[src/rtl/rtc_cmd_pkg.sv]
// -----------------------------------------------------------------------------
// rtc_cmd_pkg
// Shared definitions for the RTC command bridge: opcode constants, command
// field layout, timeout reply payload and the bridge FSM state encoding.
// No ports (package).
// -----------------------------------------------------------------------------
package rtc_cmd_pkg;

    localparam int CMD_W  = 24;
    localparam int OP_HI  = 23;
    localparam int OP_LO  = 16;
    localparam int DATA_W = 16;

    localparam logic [7:0] OP_RUN  = 8'd1;
    localparam logic [7:0] OP_STOP = 8'd2;
    localparam logic [7:0] OP_SET  = 8'd3;
    localparam logic [7:0] OP_GET  = 8'd4;
    localparam logic [7:0] OP_ON   = 8'd5;
    localparam logic [7:0] OP_OFF  = 8'd6;

    // Payload returned in place of peripheral data when a GET times out.
    localparam logic [DATA_W-1:0] TIMEOUT_DATA = 16'hFFFF;

    typedef enum logic [1:0] {
        ST_IDLE  = 2'd0,
        ST_ISSUE = 2'd1,
        ST_WAIT  = 2'd2,
        ST_RESP  = 2'd3
    } state_t;

    // Only GET waits for a peripheral reply; every other opcode, including
    // undefined ones, is fire-and-forget.
    function automatic logic expects_reply(input logic [CMD_W-1:0] cmd);
        return (cmd[OP_HI:OP_LO] == OP_GET);
    endfunction

endpackage

[src/rtl/cmd_fifo.sv]
// -----------------------------------------------------------------------------
// cmd_fifo
// Synchronous FIFO holding pending commands. Head entry is presented
// combinationally on pop_data; push is ignored when full, pop when empty.
// Ports:
//   clk, rst            clock, synchronous active-high reset
//   push, push_data     write request and data
//   pop                 remove head entry
//   pop_data            current head entry
//   full, empty, count  occupancy status
// -----------------------------------------------------------------------------
module cmd_fifo #(
    parameter int DEPTH = 4,
    parameter int WIDTH = 24
) (
    input  logic                     clk,
    input  logic                     rst,
    input  logic                     push,
    input  logic [WIDTH-1:0]         push_data,
    input  logic                     pop,
    output logic [WIDTH-1:0]         pop_data,
    output logic                     full,
    output logic                     empty,
    output logic [$clog2(DEPTH):0]   count
);

    localparam int AW = $clog2(DEPTH);
    localparam int CW = AW + 1;

    logic [WIDTH-1:0] mem_r [DEPTH];
    logic [AW-1:0]    wr_ptr_r;
    logic [AW-1:0]    rd_ptr_r;
    logic [CW-1:0]    count_r;
    logic             push_s;
    logic             pop_s;

    assign full     = (count_r == CW'(DEPTH));
    assign empty    = (count_r == CW'(0));
    assign count    = count_r;
    assign pop_data = mem_r[rd_ptr_r];
    assign push_s   = push && !full;
    assign pop_s    = pop && !empty;

    // Pointer and occupancy bookkeeping; pointers wrap naturally (DEPTH is a power of two).
    always_ff @(posedge clk) begin
        if (rst) begin
            wr_ptr_r <= AW'(0);
            rd_ptr_r <= AW'(0);
            count_r  <= CW'(0);
        end else begin
            if (push_s) begin
                wr_ptr_r <= wr_ptr_r + AW'(1);
            end
            if (pop_s) begin
                rd_ptr_r <= rd_ptr_r + AW'(1);
            end
            case ({push_s, pop_s})
                2'b10:   count_r <= count_r + CW'(1);
                2'b01:   count_r <= count_r - CW'(1);
                default: count_r <= count_r;
            endcase
        end
    end

    // Storage array; contents are don't-care while the entry is unoccupied.
    always_ff @(posedge clk) begin
        if (push_s) begin
            mem_r[wr_ptr_r] <= push_data;
        end
    end

endmodule

[src/rtl/rtc_cmd_bridge.sv]
// -----------------------------------------------------------------------------
// rtc_cmd_bridge
// Buffers CPU commands and replays them one at a time to the RTC peripheral as
// single-cycle start strobes. GET commands wait for the peripheral reply (or a
// timeout) and return it on a valid/ready response channel.
// Ports:
//   clk, rst                         clock, synchronous active-high reset
//   cmd_valid, cmd_ready, cmd_data   command input (ready = FIFO not full)
//   per_start, per_in                command strobe/data to peripheral
//   per_rdy, per_out                 peripheral reply
//   rsp_valid, rsp_ready, rsp_data,
//   rsp_timeout                      registered response channel
//   busy                             FSM active or commands pending
// -----------------------------------------------------------------------------
module rtc_cmd_bridge
    import rtc_cmd_pkg::*;
#(
    parameter int DEPTH   = 4,
    parameter int TIMEOUT = 16
) (
    input  logic        clk,
    input  logic        rst,
    input  logic        cmd_valid,
    output logic        cmd_ready,
    input  logic [23:0] cmd_data,
    output logic        per_start,
    output logic [23:0] per_in,
    input  logic        per_rdy,
    input  logic [23:0] per_out,
    output logic        rsp_valid,
    input  logic        rsp_ready,
    output logic [23:0] rsp_data,
    output logic        rsp_timeout,
    output logic        busy
);

    localparam logic [7:0] TIMER_LAST = 8'(TIMEOUT - 1);

    state_t              state_r;
    state_t              state_nx_s;
    logic [CMD_W-1:0]    cur_cmd_r;
    logic [7:0]          timer_r;
    logic                rsp_valid_r;
    logic [CMD_W-1:0]    rsp_data_r;
    logic                rsp_timeout_r;

    logic                fifo_pop_s;
    logic [CMD_W-1:0]    fifo_head_s;
    logic                fifo_full_s;
    logic                fifo_empty_s;
    logic [$clog2(DEPTH):0] fifo_count_s;

    logic                cap_s;
    logic [CMD_W-1:0]    cap_data_s;
    logic                cap_to_s;

    cmd_fifo #(
        .DEPTH (DEPTH),
        .WIDTH (CMD_W)
    ) u_fifo (
        .clk       (clk),
        .rst       (rst),
        .push      (cmd_valid && cmd_ready),
        .push_data (cmd_data),
        .pop       (fifo_pop_s),
        .pop_data  (fifo_head_s),
        .full      (fifo_full_s),
        .empty     (fifo_empty_s),
        .count     (fifo_count_s)
    );

    assign cmd_ready   = !fifo_full_s;
    assign per_start   = (state_r == ST_ISSUE);
    assign per_in      = (state_r == ST_ISSUE) ? cur_cmd_r : 24'h000000;
    assign rsp_valid   = rsp_valid_r;
    assign rsp_data    = rsp_data_r;
    assign rsp_timeout = rsp_timeout_r;
    assign busy        = (state_r != ST_IDLE) || (fifo_count_s != '0);

    // Next-state decode plus response capture selection.
    always_comb begin
        state_nx_s = state_r;
        fifo_pop_s = 1'b0;
        cap_s      = 1'b0;
        cap_data_s = 24'h000000;
        cap_to_s   = 1'b0;
        case (state_r)
            ST_IDLE: begin
                if (!fifo_empty_s) begin
                    fifo_pop_s = 1'b1;
                    state_nx_s = ST_ISSUE;
                end else begin
                    state_nx_s = ST_IDLE;
                end
            end
            ST_ISSUE: begin
                if (expects_reply(cur_cmd_r)) begin
                    if (per_rdy) begin
                        cap_s      = 1'b1;
                        cap_data_s = per_out;
                        state_nx_s = ST_RESP;
                    end else begin
                        state_nx_s = ST_WAIT;
                    end
                end else begin
                    state_nx_s = ST_IDLE;
                end
            end
            ST_WAIT: begin
                // A reply in the final wait cycle still wins over the timeout.
                if (per_rdy) begin
                    cap_s      = 1'b1;
                    cap_data_s = per_out;
                    state_nx_s = ST_RESP;
                end else if (timer_r == TIMER_LAST) begin
                    cap_s      = 1'b1;
                    cap_data_s = {cur_cmd_r[OP_HI:OP_LO], TIMEOUT_DATA};
                    cap_to_s   = 1'b1;
                    state_nx_s = ST_RESP;
                end else begin
                    state_nx_s = ST_WAIT;
                end
            end
            ST_RESP: begin
                if (rsp_ready) begin
                    state_nx_s = ST_IDLE;
                end else begin
                    state_nx_s = ST_RESP;
                end
            end
            default: begin
                state_nx_s = ST_IDLE;
            end
        endcase
    end

    // FSM state, current command, wait timer and registered response.
    always_ff @(posedge clk) begin
        if (rst) begin
            state_r       <= ST_IDLE;
            cur_cmd_r     <= 24'h000000;
            timer_r       <= 8'd0;
            rsp_valid_r   <= 1'b0;
            rsp_data_r    <= 24'h000000;
            rsp_timeout_r <= 1'b0;
        end else begin
            state_r     <= state_nx_s;
            rsp_valid_r <= (state_nx_s == ST_RESP);
            if (fifo_pop_s) begin
                cur_cmd_r <= fifo_head_s;
            end
            if (state_r == ST_ISSUE) begin
                timer_r <= 8'd0;
            end else if (state_r == ST_WAIT) begin
                timer_r <= timer_r + 8'd1;
            end
            if (cap_s) begin
                rsp_data_r    <= cap_data_s;
                rsp_timeout_r <= cap_to_s;
            end
        end
    end

endmodule

[config.mk]
export PLATFORM = ihp-sg13g2
export DESIGN_NAME = rtc_cmd_bridge
export DESIGN_NICKNAME = d
export VERILOG_FILES = /design/src/rtl/rtc_cmd_pkg.sv /design/src/rtl/cmd_fifo.sv /design/src/rtl/rtc_cmd_bridge.sv
export SDC_FILE = /design/constraint.sdc
export NUM_CORES = 1
export LEC_CHECK = 0
export BUFFER_PORTS_ARGS = -buffer_cell sg13g2_buf_2
export CAP_MARGIN = 40
export CORE_ASPECT_RATIO = 1.4
export CORE_MARGIN = 25
export CORE_UTILIZATION = 55
export DETAILED_ROUTE_END_ITERATION = 10
export GPL_TIMING_DRIVEN = 0
export MAX_ROUTING_LAYER = Metal4
export PLACE_DENSITY = 0.76
export SLEW_MARGIN = 10
export SYNTH_ARGS = -nofsm -noshare
export SYNTH_HDL_FRONTEND = slang
export SYNTH_HIERARCHICAL = 1
export SYNTH_SLANG_ARGS = --single-unit
[constraint.sdc]
create_clock -name clk -period 1.9 [get_ports clk]
set_input_delay 0.38 -clock clk [delete_from_list [all_inputs] [get_ports clk]]
set_output_delay 0.38 -clock clk [all_outputs]
set_load 0.02 [all_outputs]
==> results of run 1 <==
## final cells by class
class / instances / area share (%)
Clock buffer: 49 / 8.395
Sequential cell: 165 / 45.12
Buffer: 38 / 2.876
Clock inverter: 5 / 0.1519
Timing Repair Buffer: 145 / 7.565
Inverter: 10 / 0.3241
Multi-Input combinational cell: 376 / 28.88
Tie cell: 165 / 6.684
## synth_stat cells
cell type  count
tiehi          2
xor2_1         3
xnor2_1        4
buf_16         1
or3_2          3
mux4_1        24
a221oi_1       1
a21o_1        35
nand2b_1       4
or3_1          2
buf_8          8
nand4_1        1
nand2b_2       1
buf_2          7
mux2_1        89
and2_1        27
dfrbpq_1     165
a22oi_1        8
nand2_1       67
nor3_1        10
buf_4          6
o21ai_1        7
nand3_1        4
a21oi_1       34
nand3b_1       6
nor2_1        16
a21oi_2        1
or4_1          3
and4_2         2
and3_1         3
nor3_2         3
nor2b_1        8
buf_1         17
inv_1         10
mux2_2         8
nor4_1         2
## metrics by stage
step | std cells | setup TNS (ps) | util (%) | power, mW
2_1_floorplan | 755 | 0 | - | 6.506
3_3_place_gp | 860 | 0 | 64.56 | 6.739
3_5_place_dp | 894 | -12030 | 65.56 | 6.836
4_1_cts | 951 | 0 | 72.21 | 10.50
5_1_grt | 953 | -6.196 | 72.49 | 10.81
6_report | 953 | 0 | 72.49 | 10.47
## flip-flops by register name (all words and copies together) (netlist names), named ones only
register         flops
u_fifo/mem_r        96
cur_cmd_r           24
rsp_data            24
timer_r              8
u_fifo/count         3
state_r              2
u_fifo/rd_ptr_r      2
u_fifo/wr_ptr_r      2
rsp_timeout          1
rsp_valid            1
## layout by cell type, fill, tap and decap left out, types with 24 or more instances in the layout
master    instances
mux4_1           24
buf_2           121
mux2_1           89
dfrbpq_1        164
buf_1            38
tiehi           165
nand2_1          67
buf_8            46
a21oi_1          34
and2_1           25
a21o_1           35
## worst max-delay path: cells and delay by family (launching register included)
kind | cells | cell delay [ps]
simple gates | 2 | 150
buf+inv | 7 | 710
flops | 1 | 200
## power by group
part	total, mW	internal, mW	switching [mW]
logic	0.987	0.587	0.400
clock network	3.63	2.50	1.13
registers	5.84	5.60	0.241
total	10.5	8.69	1.77
## routing by layer
| metal | vias to the layer above | wire length (um) | track usage (%) |
|---|---|---|---|
| Metal1 | 2808 | - | - |
| Metal2 | 2551 | 15500 | 23.08 |
| Metal3 | 103 | 11160 | 12.27 |
| Metal4 | 0 | 698 | 0.1040 |
| Metal5 | - | 0 | - |
## cells by family after synthesis
| family | Yosys count | share of synthesized area (%) |
|---|---|---|
| flip-flops | 165 | 58.48 |
| AND/OR/NAND/NOR | 162 | 10.41 |
| multiplexers | 121 | 19.45 |
| AO/OA/AOI/OAI | 86 | 6.745 |
| buffers and inverters | 49 | 4.069 |
| XOR/XNOR | 7 | 0.7351 |
| other | 2 | 0.1050 |
## worst paths after layout
check | from | slack, ps | endpoint | cells after the start
max | state_r[1] | 90 | per_in[20] | 9
min | rst | 160 | u_fifo/count[2] | 2
max reg2reg | u_fifo/count[1] | 140 | u_fifo/mem_r[0][12] | 10
min reg2reg | rsp_data[18] | 280 | rsp_data[18] | 2
## timing repair
action,4_1_cts,5_1_grt
hold buffers,0,0
setup buffers,4,3
resized for setup,21,14
gates cloned,0,0
pin swaps,2,0
endpoints found under the hold margin,0,0
setup endpoints to repair,92,77
==> summary.md, run 1 <==
| Metric | Value |
|---|---|
| Critical Path Start Type | register |
| Fillers | 1019 |
| Die area | 43710 sq um |
| Worst min path class | input port to register |
| Failing checks | fanout limit |
| Total CTS buffers | 49 |
| Drt wl/cell | 28.71 um |
| P per Cell Area | 584.1 nW/um^2 |
| Synth unique cells | 36 |
| Crit path required time | 1520 ps |
| Vias in the first global route | 5820 |
| Final setup fails | 0 |
| Max-fanout violation count | 1 |
| Antenna diode count | 0 |
| GPL Wtd Cong | 0.7367 |
| Skew-Pair Late Insertion Delay | 370 ps |
| Pre-Repair DR Iteration Count | 4 |
| Max stage delay on crit path | 200 ps |
| CTS Buffer Depth | 3 |
| Port bufs | 105 |
| Worst-margin pin slew | 422.7 ps |
| First-pass GRT wire length | 42060 um |
| WHS | 163.5 ps |
| Via count | 5462 |
| CP Cell Sequence | buf_2, buf_4, nor2b_2, buf_2, buf_4, buf_2, buf_8, and2_1, buf_2 |
| Peak Freq | 0.5533 GHz |
| Total GRT Usage | 11.86% |
| Synth Instances | 592 |
| Starting DRC count in detailed routing | 282 |
| Worst Path Arrival | 1430 ps |
| Sequential area share after synthesis | 58.48% |
| Top cell type's share of synthesized area | 58.48% |
| Period utilisation layout | 95.12% |
| Static Leakage | 569.6 nW |
| Critical Path End Type | primary output |
| Final #Nets | 1003 |
| Largest area contributor in the netlist | dfrbpq_1 |
| Setup Slack @ Placement | -317.2 ps |
| Final instance area | 17920 sq um |
| ANT nets after route | 0 |
| CP most frequent cell | buf_2 |
| Max-slew violation count | 0 |
| Core area | 24720 sq um |
| Max IR drop VDD | 30.52 mV |
| Setup CP Type | register to primary output |
| Tmin final | 1807 ps |
| Total Routed Length | 27360 um |
| Initial Util | 55.92% |
| Clock-pin slew on the worst setup and hold paths | 30 ps |
| Die H | 237.6 um |
| DRC errors left | 0 |
| Hold Fails Final Rpt | 0 |
| Avg Synthesized Cell Area | 23.35 sq um |
| Synthesis Warnings | 4 |
| Clock skew | 14.98 ps |
| Max stage delay cell, worst path | dfrbpq_2 |
| Hpwl dp | 21040 um |
| Largest net degree at the start of global routing | 17 |
| Well Taps | 0 |
| GRT overflow | 0 |
| Multi-input gate area | 5175 sq um |
| Max H-tree Level | 5 |
| Worst-path maximum fanout | 8 |
| Mapped Area | 13820 sq um |
| Clk sinks | 165 |
| Status | complete, but fails checks |
| Flip-flop and latch area | 8085 sq um |
| Ratio of cells with drive above 1 in the final layout | 23.08% |
| Post-Place Cell Area | 16200 sq um |
| CTS tree | built |
| Number of synthesized register bits | 165 |
| Synth top area cells | dfrbpq_1, mux2_1, mux4_1, nand2_1, a21o_1 |
| Vias per cell | 5.731 |
| Die width | 184.0 um |
| Final worst setup slack | 92.66 ps |
| Row cnt | 49 |
| Ports | 106 |
| MaxCap Viol Count | 0 |
| Max_slew headroom | 83.14% |
| Area Overhead vs Synth | 29.63% |
| Root buf cell | buf_8 |
| Antenna violations before repair | 0 |
No activity file was read; power rests on OpenSTA's default activity.
==> run 2, diff against run 1 <==
CELL_PAD_IN_SITES_DETAIL_PLACEMENT = 0   (was unset)
CELL_PAD_IN_SITES_GLOBAL_PLACEMENT = 1   (was unset)
CORE_UTILIZATION = 49   (was 55)
PLACE_DENSITY = 0.8   (was 0.76)
==> run 2 against run 1 <==
  * The run still ends with fanout limit unresolved
  * Register-to-register slack worse by 20 ps
  * Critical path depth did not move
  * Combinational power fell by 0.9%
  * Sequential share of layout area barely moved
  * Count of clock-buffer cells in the layout unchanged
  * Global-route usage shrank 1.1 points
  * Largest cell class unchanged
==> summary.md, run 2 (synthesis gave the netlist of run 1 again) <==
| Metric | Value |
|---|---|
| Status | complete, but fails checks (unchanged) |
| Failing checks | fanout limit (unchanged) |
| Max stage delay on crit path | 200 ps (about the same) |
| GRT overflow | 0 (unchanged) |
| Clock-pin slew on the worst setup and hold paths | 30 ps (about the same) |
| Max FFs per register | 96 (unchanged) |
| Final #Nets | 1001 (was 1003) |
| GPL Wtd Cong | 0.7127 (was 0.7367) |
| Antenna diode count | 0 (unchanged) |
| Uppermost layer routed | Metal4 (unchanged) |
| Antenna violations before repair | 0 (unchanged) |
| Total GRT Usage | 10.74% (was 11.86%) |
| Well Taps | 0 (unchanged) |
| Period utilisation layout | 94.32% (was 95.12%) |
| Critical Path Start Type | register (unchanged) |
| Die area | 47740 sq um (was 43710 sq um) |
| Finished Layout Cells | 951 (was 953) |
| Setup CP Type | register to primary output (unchanged) |
| Ratio of cells with drive above 1 in the final layout | 22.92% (was 23.08%) |
| Initial Util | 49.83% (was 55.92%) |
| Clk sinks | 165 (unchanged) |
| Via count | 5279 (was 5462) |
| Metal3 wire len | 11730 um (was 11160 um) |
| Starting DRC count in detailed routing | 268 (was 282) |
| Biggest register | u_fifo/mem_r (unchanged) |
| ANT nets after route | 0 (unchanged) |
| Root buf cell | buf_8 (unchanged) |
| Metal2 Wirelength | 15220 um (was 15500 um) |
| Vias in the first global route | 5757 (was 5820) |
| Core area | 27740 sq um (was 24720 sq um) |
| Max-slew violation count | 0 (unchanged) |
| CP Cell Sequence | buf_2, buf_4, nor2b_2, buf_2, buf_8, buf_2, buf_4, and2_1, buf_2 (was buf_2, buf_4, nor2b_2, buf_2, buf_4, buf_2, buf_8, and2_1, buf_2) |
| First-pass GRT wire length | 41540 um (was 42060 um) |
| Max-fanout violation count | 1 (unchanged) |
| Pre-Repair DR Iteration Count | 4 (unchanged) |
| Hold Fails Final Rpt | 0 (unchanged) |
| CP most frequent cell | buf_2 (unchanged) |
| Die width | 191.9 um (was 184.0 um) |
| Worst-margin pin slew | 460.5 ps (was 422.7 ps) |
| MaxCap Viol Count | 0 (unchanged) |
| WHS | 157.9 ps (was 163.5 ps) |
| P per Cell Area | 584.7 nW/um^2 (was 584.1 nW/um^2) |
| CTS Buffer Depth | 3 (unchanged) |
| Row cnt | 52 (was 49) |
| Peak Freq | 0.5580 GHz (was 0.5533 GHz) |
| Area Overhead vs Synth | 29.51% (was 29.63%) |
| Max stage delay cell, worst path | dfrbpq_1 (was dfrbpq_2) |
| CTS tree | built (unchanged) |
| DRC errors left | 0 (unchanged) |
| Total Routed Length | 27300 um (was 27360 um) |
| Drt wl/cell | 28.71 um (about the same) |
| Vias per cell | 5.551 (was 5.731) |
| Max IR drop VDD | 19.70 mV (was 30.52 mV) |
| Metal4 wire len | 355 um (was 698 um) |
| Largest net degree at the start of global routing | 17 (unchanged) |
| Port bufs | 105 (unchanged) |
| Skew-Pair Late Insertion Delay | 370 ps (about the same) |
| Final setup fails | 0 (unchanged) |
| Design Power | 10.47 mW (about the same) |
| Total CTS buffers | 49 (unchanged) |
| Worst Path Arrival | 1410 ps (was 1430 ps) |
| Tmin final | 1792 ps (was 1807 ps) |
| Leading cell types in the layout, fill and taps excluded | dfrbpq_1, tiehi, buf_2 (was tiehi, dfrbpq_1, buf_2) |
| Static Leakage | 749.4 nW (was 569.6 nW) |
| Placed cell count | 894 (unchanged) |
| Ports | 106 (unchanged) |
| Worst min path class | input port to register (unchanged) |
| Hold buffers post-CTS | 0 (unchanged) |
| RSZ-0062 raised after global routing | false |
| Die H | 248.7 um (was 237.6 um) |
| Critical Path End Type | primary output (unchanged) |
| Clock skew | 9.427 ps (was 14.98 ps) |
| Final TNS setup | 0 ps (unchanged) |
| Max_slew headroom | 81.63% (was 83.14%) |
| Max H-tree Level | 5 (unchanged) |
| Worst-path maximum fanout | 8 (unchanged) |
| Hpwl dp | 21310 um (was 21040 um) |
| Crit path required time | 1520 ps (about the same) |
==> run 2: cell count changes in the layout (fill, tap and decap cells not counted), moves of 2 or more <==
cell	delta
and2_1	+2
buf_1	-3
buf_4	+2
and2_2	-2
==> run 2: metrics by stage <==
| step | area, sq um | utilization [%] | worst slack, ps |
|---|---|---|---|
| after floorplan | 15010 | - | 386.2 |
| after global placement | 15960 | 57.53 | -43.54 |
| after detailed placement | 16200 | 58.42 | -275.0 |
| after CTS | 17860 | 64.37 | 14.11 |
| after global routing | 17900 | 64.53 | 3.834 |
| final | 17900 | 64.53 | 107.9 |
==> run 2: path summary, 6_finish.rpt <==
path / cells after the start / end / start / slack, ps
max: 9 / per_in[20] / state_r[1] / 110
min: 2 / u_fifo/count[2] / rst / 160
max reg2reg: 11 / u_fifo/mem_r[3][22] / u_fifo/count[1] / 120
min reg2reg: 2 / rsp_data[20] / rsp_data[20] / 280
==> run 2: critical path, delay by kind of cell, from the launching register on <==
kind	cells	cell delay [ps]
simple gates	2	160
buf+inv	7	690
flops	1	200
==> run 2: layout make-up <==
class	count	area (sq um)
inverters	10	56.25
tie cells	165	1198
flip-flops and latches	165	8083
fillers	1307	9838
plain buffers	38	515.3
repair buffers	143	1339
multi-input cells	376	5178
clock inverters	5	27.22
clock buffers	49	1504
==> run 2: what timing repair did <==
item,4_1_cts,5_1_grt
pin swaps,2,0
setup endpoints to repair,93,38
setup buffers,5,0
gates resized for setup,19,13
cloned,0,0
==> run 2: metal layers <==
metal	up-vias	global-route usage [%]
Metal1	2810	-
Metal2	2401	20.38
Metal3	68	11.61
Metal4	0	0
Metal5	-	-
==> run 2: report_power, final <==
part / internal (mW) / total (mW) / switching (mW)
clock network: 2.50 / 3.65 / 1.14
logic: 0.591 / 0.978 / 0.387
registers: 5.60 / 5.84 / 0.241
total: 8.70 / 10.5 / 1.77
